===== src/rtl/abro_pkg.sv =====
// Shared ABRO encodings, drive payload and the reference next-state function
// used by both the ABRO DUT and the stimulus driver's internal model.
package abro_pkg;

   typedef enum logic [1:0] {
      S_IDLE = 2'b00,
      S_A    = 2'b01,
      S_B    = 2'b10,
      S_DONE = 2'b11
   } state_t;

   typedef enum logic {
      P_IDLE = 1'b0,
      P_PLAY = 1'b1
   } player_t;

   typedef struct packed {
      logic a;
      logic b;
      logic r;
   } drive_t;

   localparam int unsigned DRIVE_W = $bits(drive_t);

   // R has priority; otherwise each input only moves the machine toward S_DONE.
   function automatic state_t abro_next(input state_t s, input logic a,
                                        input logic b, input logic r);
      state_t n;
      n = s;
      if (r) begin
         n = S_IDLE;
      end else begin
         case (s)
            S_IDLE: begin
               if (a && b)  n = S_DONE;
               else if (a)  n = S_A;
               else if (b)  n = S_B;
            end
            S_A:     if (b) n = S_DONE;
            S_B:     if (a) n = S_DONE;
            default: n = s;
         endcase
      end
      return n;
   endfunction

endpackage


===== src/rtl/abro_cmd_fifo.sv =====
// Synchronous command FIFO with show-ahead read data so a pop and a load of
// the popped entry can happen on the same clock edge.
module abro_cmd_fifo #(
   parameter int unsigned DEPTH = 4,
   parameter int unsigned WIDTH = 11
) (
   input  logic             clk,
   input  logic             reset_n,
   input  logic             push,
   input  logic             pop,
   input  logic [WIDTH-1:0] wdata,
   output logic [WIDTH-1:0] rdata,
   output logic             full,
   output logic             empty
);

   localparam int unsigned AW = (DEPTH > 1) ? $clog2(DEPTH) : 1;
   localparam int unsigned CW = AW + 1;

   logic [WIDTH-1:0] mem [DEPTH];
   logic [AW-1:0]    wr_ptr;
   logic [AW-1:0]    rd_ptr;
   logic [CW-1:0]    count;
   logic             do_push;
   logic             do_pop;

   assign do_push = push && !full;
   assign do_pop  = pop && !empty;
   assign full    = (count == CW'(DEPTH));
   assign empty   = (count == '0);
   assign rdata   = mem[rd_ptr];

   // Pointers wrap naturally because DEPTH is a power of two.
   always_ff @(posedge clk or negedge reset_n) begin
      if (!reset_n) begin
         wr_ptr <= '0;
         rd_ptr <= '0;
         count  <= '0;
      end else begin
         if (do_push) wr_ptr <= wr_ptr + AW'(1);
         if (do_pop)  rd_ptr <= rd_ptr + AW'(1);
         case ({do_push, do_pop})
            2'b10:   count <= count + CW'(1);
            2'b01:   count <= count - CW'(1);
            default: count <= count;
         endcase
      end
   end

   always_ff @(posedge clk) begin
      if (do_push) mem[wr_ptr] <= wdata;
   end

endmodule


===== src/rtl/abro_stim_driver.sv =====
// ABRO stimulus/response driver: plays timed A/B/R commands from a FIFO and
// checks the DUT's O/State against an internal reference model every played cycle.
module abro_stim_driver
   import abro_pkg::*;
#(
   parameter int unsigned DEPTH = 4,
   parameter int unsigned HOLDW = 8,
   parameter int unsigned CNTW  = 16
) (
   input  logic             clk,
   input  logic             reset_n,
   input  logic             cmd_valid,
   output logic             cmd_ready,
   input  logic             cmd_a,
   input  logic             cmd_b,
   input  logic             cmd_r,
   input  logic [HOLDW-1:0] cmd_hold,
   output logic             A,
   output logic             B,
   output logic             R,
   input  logic             dut_O,
   input  logic [1:0]       dut_State,
   output logic             busy,
   output logic [CNTW-1:0]  cycle_cnt,
   output logic [CNTW-1:0]  err_cnt,
   output logic             err,
   output logic [CNTW-1:0]  err_cycle,
   output logic [1:0]       exp_State
);

   localparam int unsigned   FW      = DRIVE_W + HOLDW;
   localparam logic [CNTW-1:0] CNT_MAX = '1;

   player_t          state_q, state_d;
   drive_t           drv_q, drv_d;
   logic [HOLDW-1:0] hold_q, hold_d;
   logic             post_q, post_d;
   state_t           model_q, model_d;

   logic             pop;
   logic             fifo_full;
   logic             fifo_empty;
   logic [FW-1:0]    fifo_rdata;
   drive_t           fifo_drv;
   logic [HOLDW-1:0] fifo_hold;
   logic             chk;
   logic             mis;

   abro_cmd_fifo #(
      .DEPTH (DEPTH),
      .WIDTH (FW)
   ) u_fifo (
      .clk     (clk),
      .reset_n (reset_n),
      .push    (cmd_valid && cmd_ready),
      .pop     (pop),
      .wdata   ({cmd_a, cmd_b, cmd_r, cmd_hold}),
      .rdata   (fifo_rdata),
      .full    (fifo_full),
      .empty   (fifo_empty)
   );

   assign fifo_drv  = fifo_rdata[FW-1 -: DRIVE_W];
   assign fifo_hold = fifo_rdata[HOLDW-1:0];

   assign cmd_ready = !fifo_full;
   assign busy      = (state_q != P_IDLE) || !fifo_empty;
   assign A         = drv_q.a;
   assign B         = drv_q.b;
   assign R         = drv_q.r;
   assign exp_State = model_q;

   // Player: load on idle or on the last hold cycle so commands play back-to-back.
   always_comb begin
      state_d = state_q;
      drv_d   = drv_q;
      hold_d  = hold_q;
      post_d  = 1'b0;
      pop     = 1'b0;
      case (state_q)
         P_IDLE: begin
            if (!fifo_empty) begin
               pop     = 1'b1;
               drv_d   = fifo_drv;
               hold_d  = (fifo_hold == '0) ? HOLDW'(1) : fifo_hold;
               state_d = P_PLAY;
            end
         end
         P_PLAY: begin
            if (hold_q <= HOLDW'(1)) begin
               if (!fifo_empty) begin
                  pop    = 1'b1;
                  drv_d  = fifo_drv;
                  hold_d = (fifo_hold == '0) ? HOLDW'(1) : fifo_hold;
               end else begin
                  drv_d   = '0;
                  hold_d  = '0;
                  post_d  = 1'b1;
                  state_d = P_IDLE;
               end
            end else begin
               hold_d = hold_q - HOLDW'(1);
            end
         end
         default: state_d = P_IDLE;
      endcase
   end

   // Checking covers every played cycle plus the response to the final drive.
   always_comb begin
      model_d = abro_next(model_q, drv_q.a, drv_q.b, drv_q.r);
      chk     = (state_q == P_PLAY) || post_q;
      mis     = chk && ((dut_O != (model_q == S_DONE)) || (dut_State != model_q));
   end

   always_ff @(posedge clk or negedge reset_n) begin
      if (!reset_n) begin
         state_q   <= P_IDLE;
         drv_q     <= '0;
         hold_q    <= '0;
         post_q    <= 1'b0;
         model_q   <= S_IDLE;
         cycle_cnt <= '0;
         err_cnt   <= '0;
         err       <= 1'b0;
         err_cycle <= '0;
      end else begin
         state_q <= state_d;
         drv_q   <= drv_d;
         hold_q  <= hold_d;
         post_q  <= post_d;
         model_q <= model_d;
         if (chk && (cycle_cnt != CNT_MAX)) cycle_cnt <= cycle_cnt + CNTW'(1);
         if (mis) begin
            if (err_cnt != CNT_MAX) err_cnt <= err_cnt + CNTW'(1);
            if (!err) begin
               err       <= 1'b1;
               err_cycle <= cycle_cnt;
            end
         end
      end
   end

endmodule


===== config.mk =====
export PLATFORM = asap7
export DESIGN_NAME = abro_stim_driver
export DESIGN_NICKNAME = d
export VERILOG_FILES = /design/src/rtl/abro_pkg.sv /design/src/rtl/abro_cmd_fifo.sv /design/src/rtl/abro_stim_driver.sv
export SDC_FILE = /design/constraint.sdc
export NUM_CORES = 1
export LEC_CHECK = 0
export ABC_CLOCK_PERIOD_IN_PS = 480
export BUFFER_PORTS_ARGS = -buffer_cell BUFx2_ASAP7_75t_R
export CAP_MARGIN = 15
export CORE_MARGIN = 1.2
export CORE_UTILIZATION = 40
export CORNER = BC
export DETAILED_ROUTE_END_ITERATION = 6
export GPL_TIMING_DRIVEN = 0
export PLACE_DENSITY = 0.68
export SLEW_MARGIN = 25
export SYNTH_ARGS = -nofsm -noshare
export SYNTH_HDL_FRONTEND = slang
export SYNTH_SLANG_ARGS = --single-unit
export TNS_END_PERCENT = 1

===== constraint.sdc =====
# times in ps, capacitances in fF
create_clock -name clk -period 480 [get_ports clk]
set_input_delay 144 -clock clk [delete_from_list [all_inputs] [get_ports clk]]
set_output_delay 144 -clock clk [all_outputs]
set_load 2 [all_outputs]

; ---- After elaboration in Yosys (flattened, before gate mapping)
; Memories as Yosys holds them, arrays and structs flattened.
; Cells that the tools add are included.
[word_totals]
mem_count = 1
ram_bits = 44
mem_bits_ro = 0
elab_cells = 87
register_bits = 71
latch_bits = 0
input_bits = 17
[classes]
bitwise_logic = 2
eq_ne = 15
n_mux = 27
reduce_logical = 20
order_cmp = 1
shifts = 0
div_mod_pow = 0
multipliers = 0
addsub = 7
[memory_table]
columns = name, words, width, read_ports, rd_clocked_by_memory_dff, write_ports, line_no
row1 = u_fifo.mem, 4, 11, 1, 0, 1, abro_cmd_fifo.sv:20  ; logic [WIDTH-1:0] mem [DEPTH];
[ops]
columns = op, n
row1 = "16-bit by 1-bit adder with 16-bit output, second input constant", 2
row2 = 8-bit 2-to-1 mux, 4
row3 = "16-bit inequality test, second input constant", 2
row4 = 8-bit case mux with 2 select lines, 1
row5 = 2-bit 2-to-1 mux, 6
row6 = 3-bit case mux with 2 select lines, 2
row7 = 3-bit 2-to-1 mux, 3
row8 = "8-bit by 1-bit less-or-equal comparator with 1-bit output, second input constant", 1
row9 = 8-bit logical NOT, 1
row10 = 1-bit 2-to-1 mux, 8
row11 = "8-bit by 1-bit subtractor with 8-bit output, second input constant", 1
row12 = "2-bit == test, second input constant", 3
row13 = 1-bit logical AND, 6
row14 = "3-bit inequality test, second input constant", 2
row15 = 2-bit case mux with 3 select lines, 1
row16 = 2-bit AND reduction, 3
row17 = "5-bit inequality test, second input constant", 1
row18 = "2-bit by 1-bit adder with 2-bit output, second input constant", 2
row19 = "2-bit by 1-bit == test with 1-bit output, second input constant", 2
row20 = 1-bit case mux with 2 select lines, 2
row21 = 4-bit AND reduction, 1
row22 = 4-bit nonzero test, 1
row23 = "3-bit by 1-bit adder with 3-bit output, second input constant", 1
row24 = "3-bit == test, second input constant", 1
row25 = other kinds (11), 15

; ---- Logic depth before layout (Yosys ltp)
; Gate-level depths: netlist of the first run.
[depth]
word_depth = 7
ltp_mapped = 7
mapped_depth_nobuf = 6

; ---- Cells and area by module
; Synthesis of the first run repeated with hierarchy kept, for this count alone.
[unflattened]
hier_cells = 591
hier_area_um2 = 83.354
[modules_own_cells]
columns = mod, cells_each, area_per_inst_um2, n_inst
row1 = abro_stim_driver, 314, 46.758, 1
row2 = abro_cmd_fifo, 277, 36.596, 1

; ---- Worst setup path before layout of the first run
; No wires, ideal clock.
[synth_timing]
path_kind = input -> register
start = input dut_State[1]
end = register err_cycle[13]
setup_ps = 15.1
arrival_ps = 278.4
setup_slack_ps = 186.6
path_buffers = 1
cell_stages = 7
cell_sequence = XNOR2x1 OR3x1 AOI21x1 AOI221x1 BUFx2 AND3x1 AOI21x1
[synth_via]
elab_chain_len = 4
[synth_rtl]
columns = item, line_no
row1 = start: declaration, abro_stim_driver.sv:22  ; input logic [1:0] dut_State,
row2 = 2-bit inequality test, abro_stim_driver.sv:113  ; mis = chk && ((dut_O != (model_q == S_DONE)) || (dut_State != model_q));
row3 = 1-bit logical OR, abro_stim_driver.sv:113
row4 = 1-bit logical AND, abro_stim_driver.sv:113
row5 = 2-bit AND reduction (no source line), n/a
row6 = end signal: assignment, abro_stim_driver.sv:138  ; err_cycle <= cycle_cnt;
row7 = end: declaration, abro_stim_driver.sv:27  ; output logic [CNTW-1:0] err_cycle,
; Every way passes these cells.
; A chain may end at the register's enable or synchronous reset.

; ---- Worst setup path after layout of the first run
[layout_timing]
start = register u_fifo.count[2]
end = output busy
[layout_via]
elab_chain_len = 3
[layout_rtl]
columns = item, line_no
row1 = start: declaration, abro_cmd_fifo.sv:23  ; logic [CW-1:0] count;
row2 = start signal: assignment, abro_cmd_fifo.sv:43  ; 2'b10: count <= count + CW'(1);
row3 = start signal: assignment, abro_cmd_fifo.sv:44  ; 2'b01: count <= count - CW'(1);
row4 = start signal: assignment, abro_cmd_fifo.sv:45  ; default: count <= count;
row5 = 3-bit logical NOT, abro_cmd_fifo.sv:30  ; assign empty = (count == '0);
row6 = 1-bit logical NOT, abro_stim_driver.sv:67  ; assign busy = (state_q != P_IDLE) || !fifo_empty;
row7 = 1-bit logical OR, abro_stim_driver.sv:67
row8 = end: declaration, abro_stim_driver.sv:23  ; output logic busy,
; Every way passes these cells.

==> run_results.csv, run 1 <==
group,metric,value,unit
timing,setup_violations,0,
timing,fmax,2749,MHz
route,dr.pass1.iters,4,
grt,grtUsageTotal,0.06865,
placement,hpwl,1097,µm
final_layout,drive_gt1_frac,0.2912,
route,viasPerCell,6.418,
timing,drv_slew,0,
power,swShare,0.3057,
setup_path,critical_path_class,"reg -> out",
outcome,status,"finished, final reports clean",
yosys,ys_async_sr_fraction,0.6174,
timing,setup_tns,0,ps
route,wl_per_cell,1.823,µm
hold_path,hold_path.class,"reg -> reg",
yosys,ys_ff_latch,115,
timing,worstMarginPinSlew,81.21,ps
clocking,cts_resized,0,
final_layout,fin_util,0.5013,
floorplanning,start_util,0.4146,
clocking,cts_buffers,17,
route,routed_wirelength,1526,µm
placement,io_buffer_count,72,
yosys,synthDistinctLibCells,38,
yosys,syn_area,80.47,µm²
yosys,ys_warn_count,1,
floorplanning,core_area,194.1,µm²
floorplanning,io_pins,73,
setup_path,crit_arrival,220,ps
grt,grt_max_degree,72,
power,switchingPower,0.4139,mW
power,pwr-share-comb,0.278,
clocking,clock_latency,64,ps
setup_path,critPathCaptureType,"output port",
grt,grt_pass1_vias,5068,
timing,fin_skew,5.750,ps
clocking,hold_buffers,0,
route,antenna_left,0,
timing,hold_viol,0,
power,intPower,0.9398,mW
setup_path,cp-start-kind,"flip-flop",
grt,gr-total-overflow,0,
yosys,avgSynthCellArea,0.1437,µm²
final_layout,fillers,1010,
route,vias,5372,
job,drv_cap,0,
power,power.total,1.354,mW
power,power_density,13910,nW/µm²
final_layout,area_growth,20.91,%
placement,place_ws,149.9,ps
clocking,clock_sink_count,115,
floorplanning,die_w,16.58,µm
power,vdd_ir_drop_max,0.004095,V
power,clkPwrFrac,0.304,
clocking,cts_root_buffer,"BUFx4",
setup_path,critPathRequiredTime,336,ps
grt,grt_pass1_wl,2484,µm
clocking,htree_levels,4,
timing,setup_slack,116.3,ps
floorplanning,die_h,16.58,µm
clocking,postCtsSetupBuffers,0,
yosys,ys_seq_area_frac,0.4939,
timing,fin_crit,363.7,ps
final_layout,num_antenna_cells,0,
power,seq_power_share,0.417,
timing,rsz0062_at_grt,"false",
timing,finalCritPeriodShare,0.7578,
timing,whs,39.30,ps
route,drcViolationCount,0,
route,drt_iter0_drc,108,
placement,gp_congestion,0.5296,
setup_path,cp_max_fo,10,
yosys,synth_ff_type,"DFFASRHQNx1",
yosys,syn-instance-count,560,
clocking,cts_tree,"done",
clocking,clk_pin_slew,11,ps
clocking,clk_path_buf_depth,2,
floorplanning,dieArea,275.0,µm²
floorplanning,num_rows,51,
timing,slew_headroom,0.7462,
power,p_leak,58.05,nW
final_layout,nets,740,
worst max-delay path, stage by stage (launching register included):
cell and delay (ps):
DFFASRHQNx1 53, AND3x1 38, NAND2x1 12, BUFx2 29
BUFx2 24
cells in the mapped netlist, drive strengths merged, types with 4 or more instances:
| cell | count | area share |
|---|---|---|
| INV | 78 | 0.043 |
| AOI21 | 23 | 0.033 |
| AO21 | 69 | 0.075 |
| AND4 | 4 | 0.0051 |
| OAI22 | 4 | 0.0072 |
| AND3 | 29 | 0.032 |
| NAND2 | 15 | 0.017 |
| DFFHQN | 44 | 0.16 |
| BUF | 24 | 0.023 |
| DFFASRHQN | 71 | 0.33 |
| OR3 | 18 | 0.021 |
| NOR2 | 50 | 0.054 |
| OR2 | 18 | 0.020 |
| AND2 | 20 | 0.022 |
| OR4 | 11 | 0.015 |
| AO32 | 4 | 0.0058 |
| OA211 | 7 | 0.010 |
| OA21 | 11 | 0.014 |
| OAI21 | 20 | 0.029 |
| XNOR2 | 28 | 0.058 |
per-stage QoR:
stage / std cells / cell area, µm²
final: 837 / 97.29
after global routing: 837 / 97.29
after CTS: 835 / 96.65
after detailed placement: 804 / 91.75
after global placement: 804 / 91.75
after floorplan: 630 / 83.53
power by group through the flow:
stage	clock (mW)	sequential [mW]	combinational (mW)
CTS	0.416	0.566	0.375
floorplan	0	0.566	0.320
global route	0.431	0.571	0.395
detailed placement	0	0.574	0.374
finish	0.412	0.565	0.377
global placement	0	0.572	0.370
final cells by class:
type	instances	area, µm²	share of cell area
clock buffer	23	4.257	0.04376
timing repair buffer	74	5.890	0.06054
multi-input combinational	342	35.43	0.3642
tie	71	3.106	0.03192
sequential	115	39.75	0.4085
tap	102	2.974	0.03057
buffer	24	1.823	0.01873
clock inverter	8	0.6415	0.006594
inverter	78	3.426	0.03522
registers in the layout, indices dropped and copies added, names as in the netlist:
signal,flops
A,1
B,1
R,1
cycle_cnt,16
err,1
err_cnt,16
err_cycle,16
exp_State,2
hold_q,8
post_q,1
state_q,1
u_fifo.count,3
u_fifo.mem,44
u_fifo.rd_ptr,2
u_fifo.wr_ptr,2
worst paths after layout:
check                                startpoint            end  slack [ps]  depth (start not counted)
worst max-delay path            u_fifo.count[2]           busy         116                          4
worst min-delay path               err_cycle[3]   err_cycle[3]          39                          1
worst max register to register     cycle_cnt[1]  cycle_cnt[11]         245                          6
worst min register to register     err_cycle[3]   err_cycle[3]          39                          1
max in group asynchronous               reset_n     err_cnt[4]         305                          3
min in group asynchronous               reset_n   err_cycle[4]          89                          1
logic make-up (layout without fill, tap and decap cells):
group	after synthesis	count (layout)	share of synthesized area
simple gates	170	170	0.1962
compound gates	143	143	0.1843
other cells	1	71	0.0005436
buf+inv	102	207	0.06523
flops	115	115	0.4939
xor+xnor	29	29	0.05979
layout by cell type (no fill, tap or decap), types with 2 or more instances in the layout:
| master | n |
|---|---|
| INVx5 | 2 |
| BUFx16f | 2 |
| AO221x1 | 3 |
| BUFx4f | 2 |
| AO21x1 | 69 |
| NAND2x1 | 14 |
| XNOR2x2 | 17 |
| AND4x1 | 4 |
| BUFx2 | 94 |
| OA21x2 | 11 |
| NOR2x1 | 50 |
| OR2x2 | 17 |
| XNOR2x1 | 11 |
| OAI21x1 | 20 |
| BUFx10 | 16 |
| OR4x2 | 4 |
| AOI21x1 | 23 |
| AO32x1 | 4 |
| BUFx3 | 5 |
| TIEHIx1 | 71 |
| OA211x2 | 7 |
| OAI22x1 | 4 |
| OR3x4 | 3 |
| OR5x1 | 2 |
| INVx1 | 77 |
| OR3x1 | 14 |
| OR4x1 | 7 |
| DFFHQNx1 | 44 |
| AND2x2 | 20 |
| AND3x1 | 29 |
| INVx3 | 6 |
| DFFASRHQNx1 | 71 |
layer usage:
metal	GRT usage	vias up	wire [µm]	part of all wire
M1	-	2085	-	-
M2	0.1543	2997	611	0.40
M3	0.1366	243	768	0.50
M4	0.02200	47	103	0.067
M5	0.02182	0	43	0.028
M6	0	0	0	0
M7	0	-	0	0
Note: power is estimated with default switching activity, not from simulation.
==> run 2: changes to the inputs <==
--- a/config.mk
+++ b/config.mk
@@ -5,7 +5,7 @@
 export SDC_FILE = /design/constraint.sdc
 export NUM_CORES = 1
 export LEC_CHECK = 0
-export ABC_CLOCK_PERIOD_IN_PS = 480
+export ABC_CLOCK_PERIOD_IN_PS = 310
 export BUFFER_PORTS_ARGS = -buffer_cell BUFx2_ASAP7_75t_R
 export CAP_MARGIN = 15
 export CORE_MARGIN = 1.2
@@ -13,7 +13,7 @@
 export CORNER = BC
 export DETAILED_ROUTE_END_ITERATION = 6
 export GPL_TIMING_DRIVEN = 0
-export PLACE_DENSITY = 0.68
+export PLACE_DENSITY = 0.7
 export SLEW_MARGIN = 25
 export SYNTH_ARGS = -nofsm -noshare
 export SYNTH_HDL_FRONTEND = slang
==> constraint.sdc (replaced) <==
# times in ps, capacitances in fF
create_clock -name clk -period 310 [get_ports clk]
set_input_delay 93 -clock clk [delete_from_list [all_inputs] [get_ports clk]]
set_output_delay 93 -clock clk [all_outputs]
set_load 2 [all_outputs]
==> run 2 against run 1 <==
Effect of this change:
- flip-flop and latch count unchanged
- worst setup slack got worse by 100 ps
- hold slack got worse by 5.9 ps
- wire length increased by 0.66%
- global-route usage about the same
- sequential share of layout area decreased by 0.23 points
- sequential power increased by 55%
- via count increased by 1.5%
- clock power increased by 57%
- register-to-register slack got worse by 170 ps
- power increased by 57%
- highest routed layer unchanged
==> run_results.csv, run 2 (synthesis gave the netlist of run 1 again) <==
group,metric,value,unit
outcome,status,"finished, final reports clean",
final_layout,layout_common_cells,"BUFx2, INVx1, DFFASRHQNx1, TIEHIx1, AO21x1",
floorplanning,die_h,16.58,µm
grt,grt_pass1_wl,2512,µm
route,drcViolationCount,0,
timing,fmax,3382,MHz
setup_path,crit_chain,"AND3x4 -> NAND2x1 -> BUFx3 -> BUFx2",
setup_path,crit_start,"u_fifo.count[0]",
grt,grt_pass1_vias,5093,
power,power.total,2.122,mW
final_layout,drive_gt1_frac,0.2963,
final_layout,fin_util,0.5042,
floorplanning,core_area,194.1,µm²
timing,setup_slack,14.29,ps
floorplanning,io_pins,73,
placement,dp_cells,804,
timing,hold_viol,0,
timing,setup_tns,0,ps
final_layout,design_area,97.85,µm²
timing,fin_crit,295.7,ps
timing,drv_slew,0,
clocking,clock_sink_count,115,
power,power_density,21690,nW/µm²
route,vias,5451,
setup_path,cp-start-kind,"flip-flop",
final_layout,fillers,945,
placement,hpwl,1117,µm
final_layout,final_common_cell,"BUFx2",
clocking,cts_buffers,17,
setup_path,critPathCaptureType,"output port",
route,dr.pass1.iters,3,
route,viasPerCell,6.482,
final_layout,instances_no_fill,841,
floorplanning,num_rows,51,
job,drv_cap,0,
setup_path,crit_arrival,203,ps
clocking,clk_path_buf_depth,2,
route,antenna_left,0,
grt,grtUsageTotal,0.06902,
placement,place_ws,30.66,ps
setup_path,r2r-start,"cycle_cnt[1]",
floorplanning,start_util,0.4146,
grt,grt_max_degree,72,
timing,finalCritPeriodShare,0.9539,
final_layout,num_antenna_cells,0,
floorplanning,dieArea,275.0,µm²
setup_path,reg2reg_depth,6,
clocking,clock_latency,62,ps
timing,setup_violations,0,
timing,worstMarginPinSlew,80.86,ps
timing,whs,33.38,ps
placement,io_buffer_count,72,
setup_path,slowest_stage,"DFFASRHQNx1",
hold_path,hold_path.class,"in -> async",
timing,fin_skew,4.588,ps
final_layout,nets,743,
grt,gr-total-overflow,0,
power,vdd_ir_drop_max,0.005611,V
route,drt_iter0_drc,136,
route,routed_wirelength,1536,µm
final_layout,area_growth,21.60,%
power,p_leak,58.55,nW
setup_path,cp_max_fo,10,
setup_path,critical_path_class,"reg -> out",
clocking,cts_root_buffer,"BUFx4",
route,wl_per_cell,1.826,µm
setup_path,rrSetupSlack,74,ps
timing,slew_headroom,0.7473,
placement,gp_congestion,0.5187,
setup_path,slowest_delay,53,ps
clocking,clk_pin_slew,11,ps
setup_path,critPathRequiredTime,217,ps
timing,rsz0062_at_grt,"false",
floorplanning,die_w,16.58,µm
clocking,htree_levels,4,
final_layout,seq_area,39.75,µm²
placement,place_area,91.75,µm²
final_layout,multi_input_area,35.55,µm²
final_layout,largest_register,"u_fifo.mem",
final_layout,largest_reg_flops,44,
clocking,cts_tree,"done",
setup_path,reg2reg_to,"cycle_cnt[11]",
## run 2: changes by cell type in the layout (fill, tap and decap cells not counted), sizes merged
cell | before | now
BUF | 121 | 123
INV | 86 | 88
## run 2: final cells by class
| class | instances | area share |
|---|---|---|
| tie | 71 | 0.03174 |
| clock inverter | 10 | 0.008792 |
| inverter | 78 | 0.03502 |
| timing repair buffer | 77 | 0.06288 |
| tap | 102 | 0.03040 |
| buffer | 24 | 0.01878 |
| clock buffer | 22 | 0.04291 |
| multi-input combinational | 342 | 0.3633 |
| sequential | 115 | 0.4062 |
## run 2: worst max path at each step
stage	depth (start not counted)	slack, ps	endpoint
2_1_floorplan	7	68	err_cycle[13]
3_3_place_gp	8	31	err_cycle[10]
3_5_place_dp	8	31	err_cycle[11]
4_1_cts	4	3	busy
5_1_grt	4	5	busy
6_report	4	14	busy
## run 2: worst max-delay path: cells and delay by family (launching register included)
kind | cells | cell delay (ps)
DFF | 1 | 53
and+or+nand+nor | 2 | 41
buffers and inverters | 2 | 45
## run 2: repair_timing
item | CTS | global route
gates resized for setup | 1 | 2
setup buffers | 0 | 3
endpoints found under the hold margin | 0 | 0
setup endpoints to repair | 1 | 1
hold buffers | 0 | 0
## run 2: routing by layer
metal / vias up / routed length (µm) / global-route usage
M7: - / 0 / 0
M6: 0 / 0 / 0
M5: 0 / 32 / 0.01673
M4: 45 / 120 / 0.02410
M3: 282 / 795 / 0.1441
M2: 3031 / 587 / 0.1499
M1: 2093 / - / -
## run 2: power breakdown
group / internal (mW) / switching (mW) / leakage [nW]
combinational: 0.326 / 0.273 / 38.7
sequential: 0.749 / 0.127 / 15.3
clock: 0.391 / 0.255 / 4.57
total: 1.47 / 0.656 / 58.5
==> run 3: changes to the inputs <==
--- a/config.mk
+++ b/config.mk
@@ -8,7 +8,6 @@
 export ABC_CLOCK_PERIOD_IN_PS = 310
 export BUFFER_PORTS_ARGS = -buffer_cell BUFx2_ASAP7_75t_R
 export CAP_MARGIN = 15
-export CORE_MARGIN = 1.2
 export CORE_UTILIZATION = 40
 export CORNER = BC
 export DETAILED_ROUTE_END_ITERATION = 6
==> run 3 against run 2 <==
Effect of this change:
- sequential share of layout area is 0.45 points lower
- register-to-register slack worse by 2 ps
- worst setup slack worse by 0.78 ps
- non-clock buffer count is 1 lower
- clock-buffer cell count is 2 higher
- combinational power is 1% lower
- global-route usage is 0.34 points higher
- hold slack better by 5.8 ps
==> run_results.csv, run 3 (synthesis gave the netlist of run 1 again) <==
group,metric,value,unit
outcome,status,"finished, final reports clean",
setup_path,cp.buffers_inverters,2,
clocking,clock_sink_count,115,
final_layout,largest_reg_flops,44,
timing,setup_tns,0,ps
floorplanning,dieArea,261.9,µm²
timing,fin_skew,4.070,ps
setup_path,cp_max_fo,10,
timing,hold_viol,0,
timing,fmax,3373,MHz
setup_path,crit_chain,"AND3x2 -> NAND2x1 -> BUFx3 -> BUFx2",
floorplanning,die_h,16.18,µm
final_layout,drive_gt1_frac,0.2954,
grt,grt_pass1_wl,2469,µm
timing,slew_headroom,0.7279,
setup_path,cp-start-kind,"flip-flop",
setup_path,cp_top_family,"flip-flops",
route,drt_iter0_drc,108,
route,drcViolationCount,0,
final_layout,nets,742,
job,drv_cap,0,
floorplanning,num_rows,52,
hold_path,min_path_cells,1,
setup_path,crit_arrival,203,ps
power,vdd_ir_drop_max,0.007279,V
route,antenna_left,0,
final_layout,area_growth,22.98,%
setup_path,slowest_stage,"DFFASRHQNx1",
placement,io_buffer_count,72,
clocking,clk_path_buf_depth,2,
clocking,cts_buffers,17,
setup_path,critical_path_class,"reg -> out",
route,viasPerCell,6.366,
clocking,cts_tree,"done",
power,power_density,22910,nW/µm²
clocking,clk_pin_slew,11,ps
final_layout,num_antenna_cells,0,
timing,worstMarginPinSlew,87.07,ps
final_layout,instances_no_fill,842,
route,vias,5360,
placement,hpwl,1082,µm
timing,rsz0062_at_grt,"false",
final_layout,largest_register,"u_fifo.mem",
setup_path,reg2reg_depth,6,
placement,gp_congestion,0.5500,
power,p_leak,59.83,nW
floorplanning,core_area,198.6,µm²
grt,grt_max_degree,72,
hold_path,hold_path.class,"reg -> reg",
floorplanning,io_pins,73,
grt,grtUsageTotal,0.07244,
clocking,htree_levels,4,
final_layout,final_common_cell,"BUFx2",
timing,finalCritPeriodShare,0.9564,
grt,gr-total-overflow,0,
floorplanning,start_util,0.4051,
route,dr.pass1.iters,3,
timing,setup_violations,0,
final_layout,layout_common_cells,"BUFx2, INVx1, DFFASRHQNx1, TIEHIx1, AO21x1",
setup_path,path_depth,4,
grt,grt_pass1_vias,5067,
timing,fin_crit,296.5,ps
placement,dp_cells,806,
setup_path,slowest_delay,50,ps
route,wl_per_cell,1.792,µm
clocking,clock_latency,62,ps
clocking,cts_root_buffer,"BUFx4",
floorplanning,die_w,16.18,µm
timing,drv_slew,0,
route,routed_wirelength,1509,µm
setup_path,critPathCaptureType,"output port",
setup_path,critPathRequiredTime,217,ps
[run 3: stage by stage]
stage / power (mW) / setup WS (ps) / cell area (µm²) / utilization / hold WS [ps]
floorplan: 1.371 / 67.58 / 83.53 / - / 37.32
global route: 2.332 / 6.872 / 98.95 / 0.4982 / 40.87
CTS: 2.266 / 3.847 / 98.18 / 0.4943 / 39.24
finish: 2.267 / 13.51 / 98.95 / 0.4982 / 39.19
detailed placement: 1.468 / 32.30 / 91.81 / 0.4622 / 39.47
global placement: 1.458 / 33.00 / 91.81 / 0.4622 / 39.21
[run 3: worst paths after layout]
path                                       from       endpoint  slack [ps]
worst max-delay path            u_fifo.count[2]           busy          14
worst min-delay path                          B              B          39
worst max register to register     cycle_cnt[1]  cycle_cnt[11]          72
worst min register to register                B              B          39
max in group asynchronous               reset_n   exp_State[1]         181
min in group asynchronous               reset_n   err_cycle[4]          41
[run 3: area by class of cell]
cell class	instances	area, µm²
fill	980	99.68
sequential	115	39.75
multi-input combinational	342	35.44
timing repair buffer	76	6.007
clock buffer	24	5.701
inverter	78	3.426
tie	71	3.106
tap	104	3.033
buffer	24	1.837
clock inverter	8	0.6561
[run 3: where the power goes]
| group | total, mW | switching (mW) | internal (mW) |
|---|---|---|---|
| Combinational | 0.593 | 0.272 | 0.321 |
| Clock | 0.801 | 0.259 | 0.542 |
| Sequential | 0.873 | 0.124 | 0.749 |
| Total | 2.27 | 0.655 | 1.61 |
[run 3: timing repair]
action | CTS | global route
gates resized for setup | 1 | 1
endpoints found under the setup margin | 1 | 1
cloned | 0 | 0
setup buffers | 0 | 2
hold buffers | 0 | 0
[run 3: layer usage]
metal / vias up / GRT usage / wire length, µm
M1: 2092 / - / -
M2: 2899 / 0.1643 / 555
M3: 335 / 0.1454 / 761
M4: 34 / 0.02346 / 153
M5: 0 / 0.02110 / 39
M6: 0 / 0 / 0
M7: - / 0 / 0
